[config.mk]
export PLATFORM = ihp-sg13g2
export DESIGN_NAME = portgroup_txn
export DESIGN_NICKNAME = d
export VERILOG_FILES = /design/src/rtl/portgroup_txn.sv
export SDC_FILE = /design/constraint.sdc
export NUM_CORES = 1
export LEC_CHECK = 0
export ABC_AREA = 1
export BUFFER_PORTS_ARGS = -buffer_cell sg13g2_buf_2
export CORE_ASPECT_RATIO = 0.5
export CORE_UTILIZATION = 38
export CTS_CLUSTER_SIZE = 7
export DETAILED_ROUTE_END_ITERATION = 6
export HOLD_SLACK_MARGIN = 0.02
export PLACE_DENSITY_LB_ADDON = 0.1
export SKIP_CTS_REPAIR_TIMING = 1
export SKIP_LAST_GASP = 1
export SLEW_MARGIN = 5
export SYNTH_ARGS = -nofsm -noshare
export SYNTH_HDL_FRONTEND = slang
export SYNTH_SLANG_ARGS = --single-unit
[constraint.sdc]
create_clock -name main_clk_i -period 1 [get_ports main_clk_i]
set_input_delay 0.1 -clock main_clk_i [delete_from_list [all_inputs] [get_ports main_clk_i]]
set_output_delay 0.1 -clock main_clk_i [all_outputs]
set_load 0.01 [all_outputs]
[src/rtl/portgroup_txn.sv]
// Multi-channel transmit core: per-channel pending flags, round-robin fill of a small FIFO,
// valid/ready output stream tagged with channel. Optional parity output under PORTGROUP_TXN_PARITY_EN.
module portgroup_txn #(
    parameter int width_p = 8,
    parameter int chan_p  = 4,
    parameter int depth_p = 4,
    localparam int CW     = (chan_p > 1) ? $clog2(chan_p) : 1,
    localparam int AW     = $clog2(depth_p),
    localparam int LW     = AW + 1
) (
    input  logic                      main_clk_i,
    input  logic                      main_rst_i,
    input  logic                      regf_ctrl_ena_rval_i,
    input  logic [chan_p*width_p-1:0] regf_tx_data_rval_i,
    input  logic [chan_p-1:0]         regf_tx_data_wr_i,
    input  logic                      regf_status_ovf_clr_i,
    output logic [chan_p-1:0]         regf_status_ovf_o,
    output logic                      regf_status_busy_o,
    output logic [LW-1:0]             regf_status_lvl_o,
    output logic                      tx_valid_o,
    input  logic                      tx_ready_i,
    output logic [width_p-1:0]        tx_data_o,
`ifdef PORTGROUP_TXN_PARITY_EN
    output logic                      tx_par_o,
`endif
    output logic [CW-1:0]             tx_chan_o
);

    // Stream handshake: an entry transfers on any clock edge where tx_valid_o and tx_ready_i
    // are both high; while tx_valid_o is high and tx_ready_i low the head entry is held stable.
`ifdef PORTGROUP_TXN_PARITY_EN
    localparam int EW = 1 + CW + width_p;
`else
    localparam int EW = CW + width_p;
`endif

    logic [chan_p-1:0]  pending_q, pending_d;
    logic [chan_p-1:0]  ovf_q, ovf_d;
    logic [CW-1:0]      rr_q, rr_d;
    logic [AW-1:0]      wr_ptr_q, wr_ptr_d;
    logic [AW-1:0]      rd_ptr_q, rd_ptr_d;
    logic [LW-1:0]      lvl_q, lvl_d;
    logic [EW-1:0]      mem_q [depth_p];

    logic               hi_vld, lo_vld;
    logic [CW-1:0]      hi_idx, lo_idx;
    logic [CW-1:0]      grant_idx;
    logic               grant;
    logic [chan_p-1:0]  grant_vec;
    logic [width_p-1:0] grant_data;
    logic [EW-1:0]      push_entry;
    logic [EW-1:0]      head;
    logic               pop;
    logic               can_push;

    assign head       = mem_q[rd_ptr_q];
    assign tx_valid_o = (lvl_q != '0);
    assign pop        = tx_valid_o & tx_ready_i;
    assign can_push   = (lvl_q != LW'(depth_p)) | pop;

    // Lowest pending channel at or above rr_q wins; otherwise wrap to the lowest pending overall.
    always_comb begin
        hi_vld = 1'b0;
        hi_idx = '0;
        lo_vld = 1'b0;
        lo_idx = '0;
        for (int j = chan_p - 1; j >= 0; j--) begin
            if (pending_q[j]) begin
                lo_vld = 1'b1;
                lo_idx = CW'(j);
                if (CW'(j) >= rr_q) begin
                    hi_vld = 1'b1;
                    hi_idx = CW'(j);
                end
            end
        end
    end

    assign grant_idx = hi_vld ? hi_idx : lo_idx;
    assign grant     = lo_vld & can_push & regf_ctrl_ena_rval_i;
    assign grant_vec = grant ? (chan_p'(1) << grant_idx) : '0;

    always_comb begin
        grant_data = '0;
        for (int j = 0; j < chan_p; j++) begin
            if (grant_idx == CW'(j)) begin
                grant_data = regf_tx_data_rval_i[j*width_p +: width_p];
            end
        end
    end

`ifdef PORTGROUP_TXN_PARITY_EN
    assign push_entry = {^grant_data, grant_idx, grant_data};
`else
    assign push_entry = {grant_idx, grant_data};
`endif

    always_comb begin
        pending_d = pending_q;
        rr_d      = rr_q;
        wr_ptr_d  = wr_ptr_q;
        rd_ptr_d  = rd_ptr_q;
        lvl_d     = lvl_q;
        // A fresh overflow beats a simultaneous clear.
        ovf_d     = (ovf_q & ~{chan_p{regf_status_ovf_clr_i}})
                  | (regf_tx_data_wr_i & pending_q & ~grant_vec & {chan_p{regf_ctrl_ena_rval_i}});
        if (!regf_ctrl_ena_rval_i) begin
            pending_d = '0;
            wr_ptr_d  = '0;
            rd_ptr_d  = '0;
            lvl_d     = '0;
        end else begin
            pending_d = (pending_q & ~grant_vec) | regf_tx_data_wr_i;
            if (grant) begin
                rr_d     = (grant_idx == CW'(chan_p - 1)) ? '0 : grant_idx + CW'(1);
                wr_ptr_d = wr_ptr_q + AW'(1);
            end
            if (pop) begin
                rd_ptr_d = rd_ptr_q + AW'(1);
            end
            lvl_d = lvl_q + LW'(grant) - LW'(pop);
        end
    end

    always_ff @(posedge main_clk_i) begin
        if (main_rst_i) begin
            pending_q <= '0;
            ovf_q     <= '0;
            rr_q      <= '0;
            wr_ptr_q  <= '0;
            rd_ptr_q  <= '0;
            lvl_q     <= '0;
        end else begin
            pending_q <= pending_d;
            ovf_q     <= ovf_d;
            rr_q      <= rr_d;
            wr_ptr_q  <= wr_ptr_d;
            rd_ptr_q  <= rd_ptr_d;
            lvl_q     <= lvl_d;
        end
    end

    // Storage needs no reset: every read is qualified by a non-zero level.
    always_ff @(posedge main_clk_i) begin
        if (grant) begin
            mem_q[wr_ptr_q] <= push_entry;
        end
    end

    assign tx_data_o          = tx_valid_o ? head[width_p-1:0] : '0;
    assign tx_chan_o          = tx_valid_o ? head[width_p +: CW] : '0;
`ifdef PORTGROUP_TXN_PARITY_EN
    assign tx_par_o           = tx_valid_o ? head[EW-1] : 1'b0;
`endif
    assign regf_status_ovf_o  = ovf_q;
    assign regf_status_lvl_o  = lvl_q;
    assign regf_status_busy_o = (|pending_q) | tx_valid_o;

endmodule

---- After elaboration in Yosys (flattened, before gate mapping) ----
Memories as Yosys holds them, arrays and structs flattened. A register that Yosys moved wholly into a read port is not among the register bits.
Index checks and enable logic that the tools add are counted.
word-level totals
  memory bits (writable) .................. 40
  register bits after elaboration ......... 17
  memories ................................ 1
  output and inout port bits .............. 19
  bits of input ports ..................... 41
  word-level logic and storage cells ...... 73
memories
  memory  depth  bits a word  rd ports  clocked after memory_dff  wr ports  line  text
  mem_q   4      10           1         1                         1         43    logic [EW-1:0] mem_q [depth_p];
operators by class
  bitwise logic cells ..................... 15
  multiplexer cells ....................... 33
  equal/unequal tests ..................... 4
  reductions and logical operators ........ 5
  shifts and indexed selects .............. 1
  add/sub/neg operators ................... 5
  magnitude comparators ................... 3
operators by type and width
  kind                                                               number
  2-to-1 mux 8 bit                                                   5
  2-to-1 mux 2 bit                                                   15
  bitwise AND 4 bit                                                  5
  2-to-1 mux 1 bit                                                   12
  inverter 4 bit                                                     2
  OR 4 bit                                                           2
  adder 2 x 1 -> 2 bit (second input constant)                       3
  equality test 2 bit (second input constant)                        2
  greater-or-equal comparator 1 x 2 -> 1 bit (first input constant)  2
  2-to-1 mux 4 bit                                                   1
  OR reduction 4 bit                                                 1
  left shift 1 x 2 -> 4 bit (first input constant)                   1
  adder 3 x 1 -> 3 bit                                               1
  bitwise AND 1 bit                                                  3
  inequality test 3 bit (second input constant)                      1
  nonzero test 3 bit                                                 1
  subtractor 3 x 1 -> 3 bit                                          1
  equality test 2 x 1 -> 1 bit (second input constant)               1
  greater-or-equal comparator 2 bit (first input constant)           1
  logical NOT 2 bit                                                  1
  OR 1 bit                                                           2
  AND reduction 2 bit                                                1
  OR reduction 2 bit                                                 1
  inverter 1 bit                                                     1

---- Logic depth before layout (Yosys ltp) ----
Gate-level depths: netlist of run 1.
  depth after elaboration ................. 14
  mapped depth ............................ 11
  mapped depth without buffers ............ 11

---- Least setup slack after synthesis of run 1 ----
OpenSTA, ideal clock, no wires.
  path type ............................... register to register
  start ................................... register lvl_q[1], in the netlist regf_status_lvl_o[1]
  end ..................................... memory mem_q[1][0] (netlist name)
  required time ........................... 877 ps
  arrival time ............................ 962 ps
  clock period less this slack ............ 1085 ps
  path slack .............................. -85 ps
  setup time .............................. 123 ps
  buffers on the path ..................... 1
  stages on the path, launching flop included .. 10
  path through ............................ dfrbpq_1 > nor2_1 > nand2_1 > nand3_1 > nor2_2 > inv_2 > nor2_1 > buf_2 > nor2_1 > a21oi_1
between the ends
  longest elaborated chain between the ends .. 7
  elaborated cells on any way between the ends .. 8
  those cells by class .................... eq/ne: 1; mux: 2; bitwise: 4; reduce/logical: 1
RTL lines
  item                                      line  text
  start, declared                           42    logic [LW-1:0] lvl_q, lvl_d;
  start signal, assigned                    139   lvl_q <= lvl_d;
  nonzero test 3 bit                        57    assign tx_valid_o = (lvl_q != '0);
  bitwise AND 1 bit                         58    assign pop = tx_valid_o & tx_ready_i;
  OR 1 bit *                                59    assign can_push = (lvl_q != LW'(depth_p)) | pop;
  bitwise AND 1 bit * (2 in series)         80    assign grant = lo_vld & can_push & regf_ctrl_ena_rval_i;
  2-to-1 mux 1 bit *                        145   if (grant) begin
  2-to-1 mux 1 bit (implied by the code) *  146   mem_q[wr_ptr_q] <= push_entry;
  end, declared                             43
Mark *: on every way between the ends. The rest lies on a longest branch, timed or not.

---- Worst setup path in the final report of run 1 ----
  start ................................... register pending_q[1]
  end ..................................... memory mem_q[0][3] (netlist name)
between the ends
  longest elaborated chain between the ends .. 9
  elaborated cells on any way between the ends .. 23
  those cells by class .................... eq/ne: 3; mux: 17; bitwise: 2; reduce/logical: 1
RTL lines
  item                                                  line  text
  start, declared                                       37    logic [chan_p-1:0] pending_q, pending_d;
  start signal, assigned                                134   pending_q <= pending_d;
  2-to-1 mux 2 bit or 2-to-1 mux 1 bit (tied branches)  68    if (pending_q[j]) begin
  2-to-1 mux 2 bit or 2-to-1 mux 1 bit (tied branches)  71    if (CW'(j) >= rr_q) begin
  2-to-1 mux 2 bit or 2-to-1 mux 1 bit (tied branches)  68
  2-to-1 mux 2 bit                                      79    assign grant_idx = hi_vld ? hi_idx : lo_idx;
  logical NOT 2 bit                                     86    if (grant_idx == CW'(j)) begin
  2-to-1 mux 8 bit (4 in series)                        86
Parallel ways exist; a longest one is shown, timed or not.

==> results by group, run 1 <==
Clock tree
  – Root buffer cell: buf_8
  – CTS buffer count: 17
  – CTS tree: built
  – Clock Path Buffers: 2
  – Clk sinks: 59
  – Worst-skew pair later-pin latency: 300 ps
  – H-tree depth: 4
  – Clock Pin Slew Worst Setup and Hold Paths: 30 ps

STA
  – Final hold slack: 42.3 ps
  – Final Setup Violations: 63
  – Setup TNS: -10130 ps
  – Max Freq: 810 MHz
  – Relative slew slack: 0.915
  – Endpoints failing hold: 0
  – Final worst path period share: 1.23
  – Max Clock Skew: 13.3 ps
  – Setup ws final: -234 ps
  – Slew Limit Fails: 0
  – Slew @ Worst Pin: 213 ps
  – Unrepaired setup endpoints after global routing: yes
  – Post-route minimum period: 1230 ps
  – Max-fanout violation count: 1

Worst setup path
  – Worst Path Max Fanout: 7
  – Crit start category: register
  – R2r setup slk: -230 ps
  – CP Capture Type: register
  – Setup CP Type: reg -> reg
  – Worst endpoint data arrival time: 1410 ps
  – CP required: 1170 ps

Die
  – Ports: 60
  – Die H: 121 um
  – Starting Density: 0.396
  – Die X: 207 um
  – CORE AREA: 14300 um2
  – Tapcells: 0
  – Row count: 22
  – Die area: 25200 um2

Yosys
  – Post-synth top area share: 0.511
  – #FFs+latches synth: 59
  – YS warnings: 1
  – Syn Std Cell Area: 5650 um2
  – Gate Count Post-Synth: 397
  – Syn avg cell area: 14.2 um2
  – Synth cell types: 23
  – Area leader, netlist: dfrbpq_1
  – Seq/Total Area, Yosys: 0.511
  – Largest cells by area after synthesis: dfrbpq_1 (51%), a21oi_1 (12%), nand2_1 (9.8%)

Placed design
  – Post-place setup slack: -216 ps
  – Placed cell areas: 7250 um2
  – Port-buffer cells: 59
  – RD Place Congestion: 0.483
  – DP Wirelength: 9240 um

Outcome
  – Status: finished, violations left
  – Failing checks: max-fanout violations, negative setup slack

Routing
  – WL final: 12700 um
  – Metal3 WL post-DR: 5540 um
  – Avg WL per Cell: 19.7 um
  – Routed Antenna Nets: 0
  – Metal4 wire len: 62 um
  – Wl on Metal2: 7050 um
  – Avg Vias per Cell: 4.83
  – TritonRoute pass-1 iters: 4
  – 1st-iter DRT viols: 110
  – Via count: 3098
  – Drt drc: 0

Layout
  – Fill cells: 751
  – Fraction of layout cells with a size suffix above 1: 0.354
  – Area Overhead vs Synth: 60.9%
  – N_diodes: 0
  – Post-route cell area: 9090 um2
  – Final nets: 669
  – Final Util: 0.636

GRT
  – Grt total ovfl: 0
  – Gr busiest metal: Metal2
  – Vias in the first global route: 3114
  – First-pass GRT wire length: 18700 um
  – Tot GR Track Use: 0.0675
  – Metal3 Use GR: 0.115
  – Antenna violations before repair: 0
  – GR Layer Usage Metal4: 0
  – Pin count of the biggest net entering global routing: 17
  – Metal2 GRT Util: 0.160

Power
  – Worst vdd ir: 17.4 mV
  – Leakage power: 0.397 uW
  – PD cells: 916 nW/um2

Worst hold path
  – Hold Path Class: in -> reg

Job
  – Max Cap Viol: 0
[area by class of cell]
type / count / area (um2) / share of cell area
Clock buffer: 27 / 822 / 0.0904
Clock inverter: 5 / 27.2 / 0.00299
Inverter: 33 / 218 / 0.0239
Multi-Input combinational cell: 290 / 2810 / 0.309
Sequential cell: 59 / 2900 / 0.319
Tie cell: 59 / 428 / 0.0471
Timing Repair Buffer: 168 / 1890 / 0.207
[stage by stage]
step,instances,power (uW)
after floorplan,455,4250
after detailed placement,575,4610
after CTS,607,8110
final,641,8320
after global placement,575,4600
after global routing,641,8660
[worst paths after layout]
path / startpoint / endpoint / cells after the start
setup / recovery: pending_q[1] / mem_q[0][3] / 11
hold / removal: regf_status_ovf_clr_i / regf_status_ovf_o[2] / 4
setup reg to reg: pending_q[1] / mem_q[0][3] / 11
hold reg to reg: mem_q[1][8] / mem_q[1][8] / 2
[kinds of logic after synthesis]
kind of cell           count (synthesis)  share of synthesized area
AND/OR/NAND/NOR                      195                      0.280
AO/OA/AOI/OAI                         93                      0.150
flip-flops                            59                      0.511
buffers and inverters                 47                     0.0523
XOR/XNOR                               2                    0.00514
other                                  1                    0.00128
[worst max-delay path: stages, from the launching register on]
cell	delay (ps)
dfrbpq_2	190
buf_2	80
nand2b_1	50
nor2b_1	100
nor2b_2	170
nor2_2	60
buf_8	90
buf_1	80
nand2_2	30
nand2_2	40
nor2_2	140
a21oi_1	90
[cell usage after synthesis]
master and n:
a21oi_2 1, nand3_1 11, nor2_2 15, inv_1 31, tiehi 1, buf_2 6, nand3b_1 2, nand2b_1 19
buf_1 8, a21oi_1 74, nor2b_1 4, inv_2 2, xor2_1 1, dfrbpq_1 59, xnor2_1 1, nor3_1 9
nand2_2 1, o21ai_1 18, nand2b_2 1, nor2b_2 1, and3_1 1, nor2_1 55, nand2_1 76
[cells in the final DEF, fill, tap and decap left out, drive strengths merged, types with 11 or more instances in the layout]
cell type,instances
nand2,77
tiehi,59
o21ai,18
inv,38
buf,190
nor2,70
dfrbpq,59
nand3,11
nand2b,20
a21oi,75
[metal layers]
metal   vias to the layer above  share of wire
Metal1                     1750              -
Metal4                        0         0.0049
Metal2                     1331           0.56
Metal3                       17           0.44
Metal5                        -              0
[state kept, by name, summed over array words and instances (netlist names), named ones only]
signal	count
pending_q	4
rr_q	2
wr_ptr_q	2
regf_status_lvl_o	3
regf_status_ovf_o	4
rd_ptr_q	2
mem_q	40
[power by group]
part / total (uW) / switching, uW / internal, uW
clock: 3470 / 955 / 2520
sequential: 3750 / 121 / 3630
combinational: 1100 / 550 / 554
No activity file was read; power rests on OpenSTA's default activity.
==> run 2: changes to the inputs <==
--- a/config.mk
+++ b/config.mk
@@ -5,10 +5,10 @@
 export SDC_FILE = /design/constraint.sdc
 export NUM_CORES = 1
 export LEC_CHECK = 0
-export ABC_AREA = 1
 export BUFFER_PORTS_ARGS = -buffer_cell sg13g2_buf_2
 export CORE_ASPECT_RATIO = 0.5
 export CORE_UTILIZATION = 38
+export CTS_CLUSTER_DIAMETER = 40
 export CTS_CLUSTER_SIZE = 7
 export DETAILED_ROUTE_END_ITERATION = 6
 export HOLD_SLACK_MARGIN = 0.02
==> run 2 against run 1 <==
The run still ends with max-fanout violations, negative setup slack unresolved; critical path depth is 5 lower; synthesized area is 4.0% lower; clock-buffer cell count stayed put; via count is 24% lower; hold slack better by 8.0 ps; non-clock buffer count is 24 lower; cell count is 27% lower; clock power hardly changed; first-iteration DRC count is 15% lower; critical path type unchanged; highest routed layer unchanged.
==> results by group, run 2 <==
Clock tree
  – Worst-skew pair later-pin latency: 300 ps
  – Clk sinks: 59
  – CTS tree: built
  – Clock Pin Slew Worst Setup and Hold Paths: 30 ps
  – Clock Path Buffers: 2
  – Root buffer cell: buf_8
  – CTS buffer count: 17
  – H-tree depth: 4

Yosys
  – YS warnings: 1
  – #FFs+latches synth: 59
  – Post-synth top flop: dfrbpq_1
  – Combinational family with the most area after synthesis: multiplexers
  – Gate Count Post-Synth: 245
  – Synth cell types: 30
  – Compound-Gate Fraction of Synth Area: 0.0589
  – Post-synth top area share: 0.533
  – Seq/Total Area, Yosys: 0.533
  – Most frequent cells after synthesis: dfrbpq_1 (59), mux2_1 (32), nand2_1 (24), o21ai_1 (22), mux4_1 (18)
  – Most frequent cell after synthesis: dfrbpq_1
  – Syn avg cell area: 22.1 um2
  – Syn Std Cell Area: 5420 um2
  – Mux contribution to synthesized area: 0.234
  – Largest cells by area after synthesis: dfrbpq_1 (53%), mux4_1 (13%), mux2_1 (11%)
  – XOR/XNOR Fraction of Synth Area: 0.0134
  – Simple-Gate Fraction of Synth Area: 0.124
  – Area leader, netlist: dfrbpq_1

GRT
  – Pin count of the biggest net entering global routing: 17
  – Vias in the first global route: 2538
  – First-pass GRT wire length: 17100 um
  – Tot GR Track Use: 0.0650
  – Grt total ovfl: 0
  – Antenna violations before repair: 0

Layout
  – Area Overhead vs Synth: 53.2%
  – Final Util: 0.621
  – Layout Cells excl Fill: 466
  – Number of flip-flops under the largest register name: 40
  – Reg with most FFs: mem_q
  – Commonest non-fill, non-tap cell in the layout: buf_2
  – Final nets: 494
  – Fraction of layout cells with a size suffix above 1: 0.300
  – Most frequent cells in the layout: buf_2 (65), tiehi (59), buf_1 (56)
  – N_diodes: 0

Die
  – CORE AREA: 13400 um2
  – Die H: 119 um
  – Die X: 204 um
  – Ports: 60
  – Starting Density: 0.406
  – Tapcells: 0
  – Row count: 21
  – Die area: 24400 um2

Worst setup path
  – CP required: 1180 ps
  – Worst Path Max Fanout: 5
  – Worst endpoint data arrival time: 1430 ps
  – Crit start category: register
  – CP Capture Type: register
  – Setup CP Type: reg -> reg

Power
  – Int Power: 6730 uW
  – Logic pwr share: 0.113
  – Worst vdd ir: 17.1 mV
  – Net switching power: 1400 uW
  – Register share of total power: 0.463
  – Power share of the clock group: 0.425
  – PD cells: 978 nW/um2
  – Leakage power: 0.383 uW
  – Switching share of power: 0.172

Placed design
  – Port-buffer cells: 59
  – RD Place Congestion: 0.528
  – Post-Place Cells: 409
  – DP Wirelength: 8640 um

Job
  – Max Cap Viol: 0

STA
  – Relative slew slack: 0.918
  – Max-fanout violation count: 1
  – Post-route minimum period: 1250 ps
  – Slew Limit Fails: 0
  – Slew @ Worst Pin: 207 ps
  – Max Freq: 799 MHz
  – Max Clock Skew: 13.7 ps
  – Final Setup Violations: 66
  – Unrepaired setup endpoints after global routing: yes
  – Final worst path period share: 1.25
  – Endpoints failing hold: 0
  – Setup ws final: -251 ps

Routing
  – Drt drc: 0
  – TritonRoute pass-1 iters: 4
  – 1st-iter DRT viols: 94
  – Via count: 2354
  – WL final: 11400 um
  – Routed Antenna Nets: 0
  – Avg Vias per Cell: 5.05
  – Avg WL per Cell: 24.6 um

Outcome
  – Failing checks: max-fanout violations, negative setup slack
  – Status: finished, violations left

Worst hold path
  – Hold Path Class: in -> reg
-- run 2: changes by cell type after synthesis, sizes merged, moves of 18 or more --
| cell | delta |
|---|---|
| a21oi | -70 |
| inv | -27 |
| mux2 | +32 |
| mux4 | +18 |
| nand2 | -52 |
| nor2 | -57 |
-- run 2: worst max-delay path: stages, from the launching register on --
cell	delay (ps)
dfrbpq_2	200
nor2b_2	90
a221oi_1	200
a21o_1	150
buf_8	100
mux4_1	270
mux2_1	140
-- run 2: power by group through the flow --
stage          Combinational [uW]  Clock (uW)  Sequential (uW)
2_1_floorplan                 583           0             3750
3_3_place_gp                  796           0             3770
3_5_place_dp                  817           0             3790
4_1_cts                       826        3510             3760
5_1_grt                       997        3640             3790
6_report                      915        3450             3760
-- run 2: routing by layer --
layer | global-route usage | vias up | wire (um)
Metal5 | 0 | - | 0
Metal4 | 0 | 0 | 85
Metal3 | 0.110 | 15 | 4960
Metal2 | 0.155 | 1015 | 6390
Metal1 | - | 1324 | -
-- run 2: logic make-up after synthesis --
group                  after synthesis
buffers and inverters               19
AND/OR/NAND/NOR                     79
flip-flops                          59
other                                1
AO/OA/AOI/OAI                       32
XOR/XNOR                             5
multiplexers                        50
-- run 2: path summary, 6_finish.rpt --
kind / start / endpoint / slack (ps) / cells past startpoint
hold / removal: main_rst_i / rr_q[1] / 50 / 4
hold reg to reg: mem_q[2][8] / mem_q[2][8] / 280 / 2
setup / recovery: pending_q[2] / mem_q[1][6] / -250 / 6
setup reg to reg: pending_q[2] / mem_q[1][6] / -250 / 6
-- run 2: through the flow --
| stage | setup TNS (ps) | total power, uW | area (um2) | hold slack [ps] | setup WS (ps) |
|---|---|---|---|---|---|
| final | -12540 | 8130 | 8310 | 50.3 | -251 |
| after floorplan | -6560 | 4330 | 5930 | 196 | -198 |
| after global placement | -9940 | 4570 | 6850 | 270 | -238 |
| after detailed placement | -10930 | 4600 | 6850 | 276 | -253 |
| after CTS | -14900 | 8100 | 7700 | -37.4 | -281 |
| after global routing | -16720 | 8420 | 8310 | 72.8 | -332 |
-- run 2: area by class of cell --
cell class / instances / area (um2)
multi-input cells: 166 / 2430
tie cells: 59 / 428
clock inverters: 5 / 27.2
repair buffers: 144 / 1660
clock buffers: 27 / 822
inverters: 6 / 32.7
fillers: 691 / 5060
flip-flops and latches: 59 / 2900
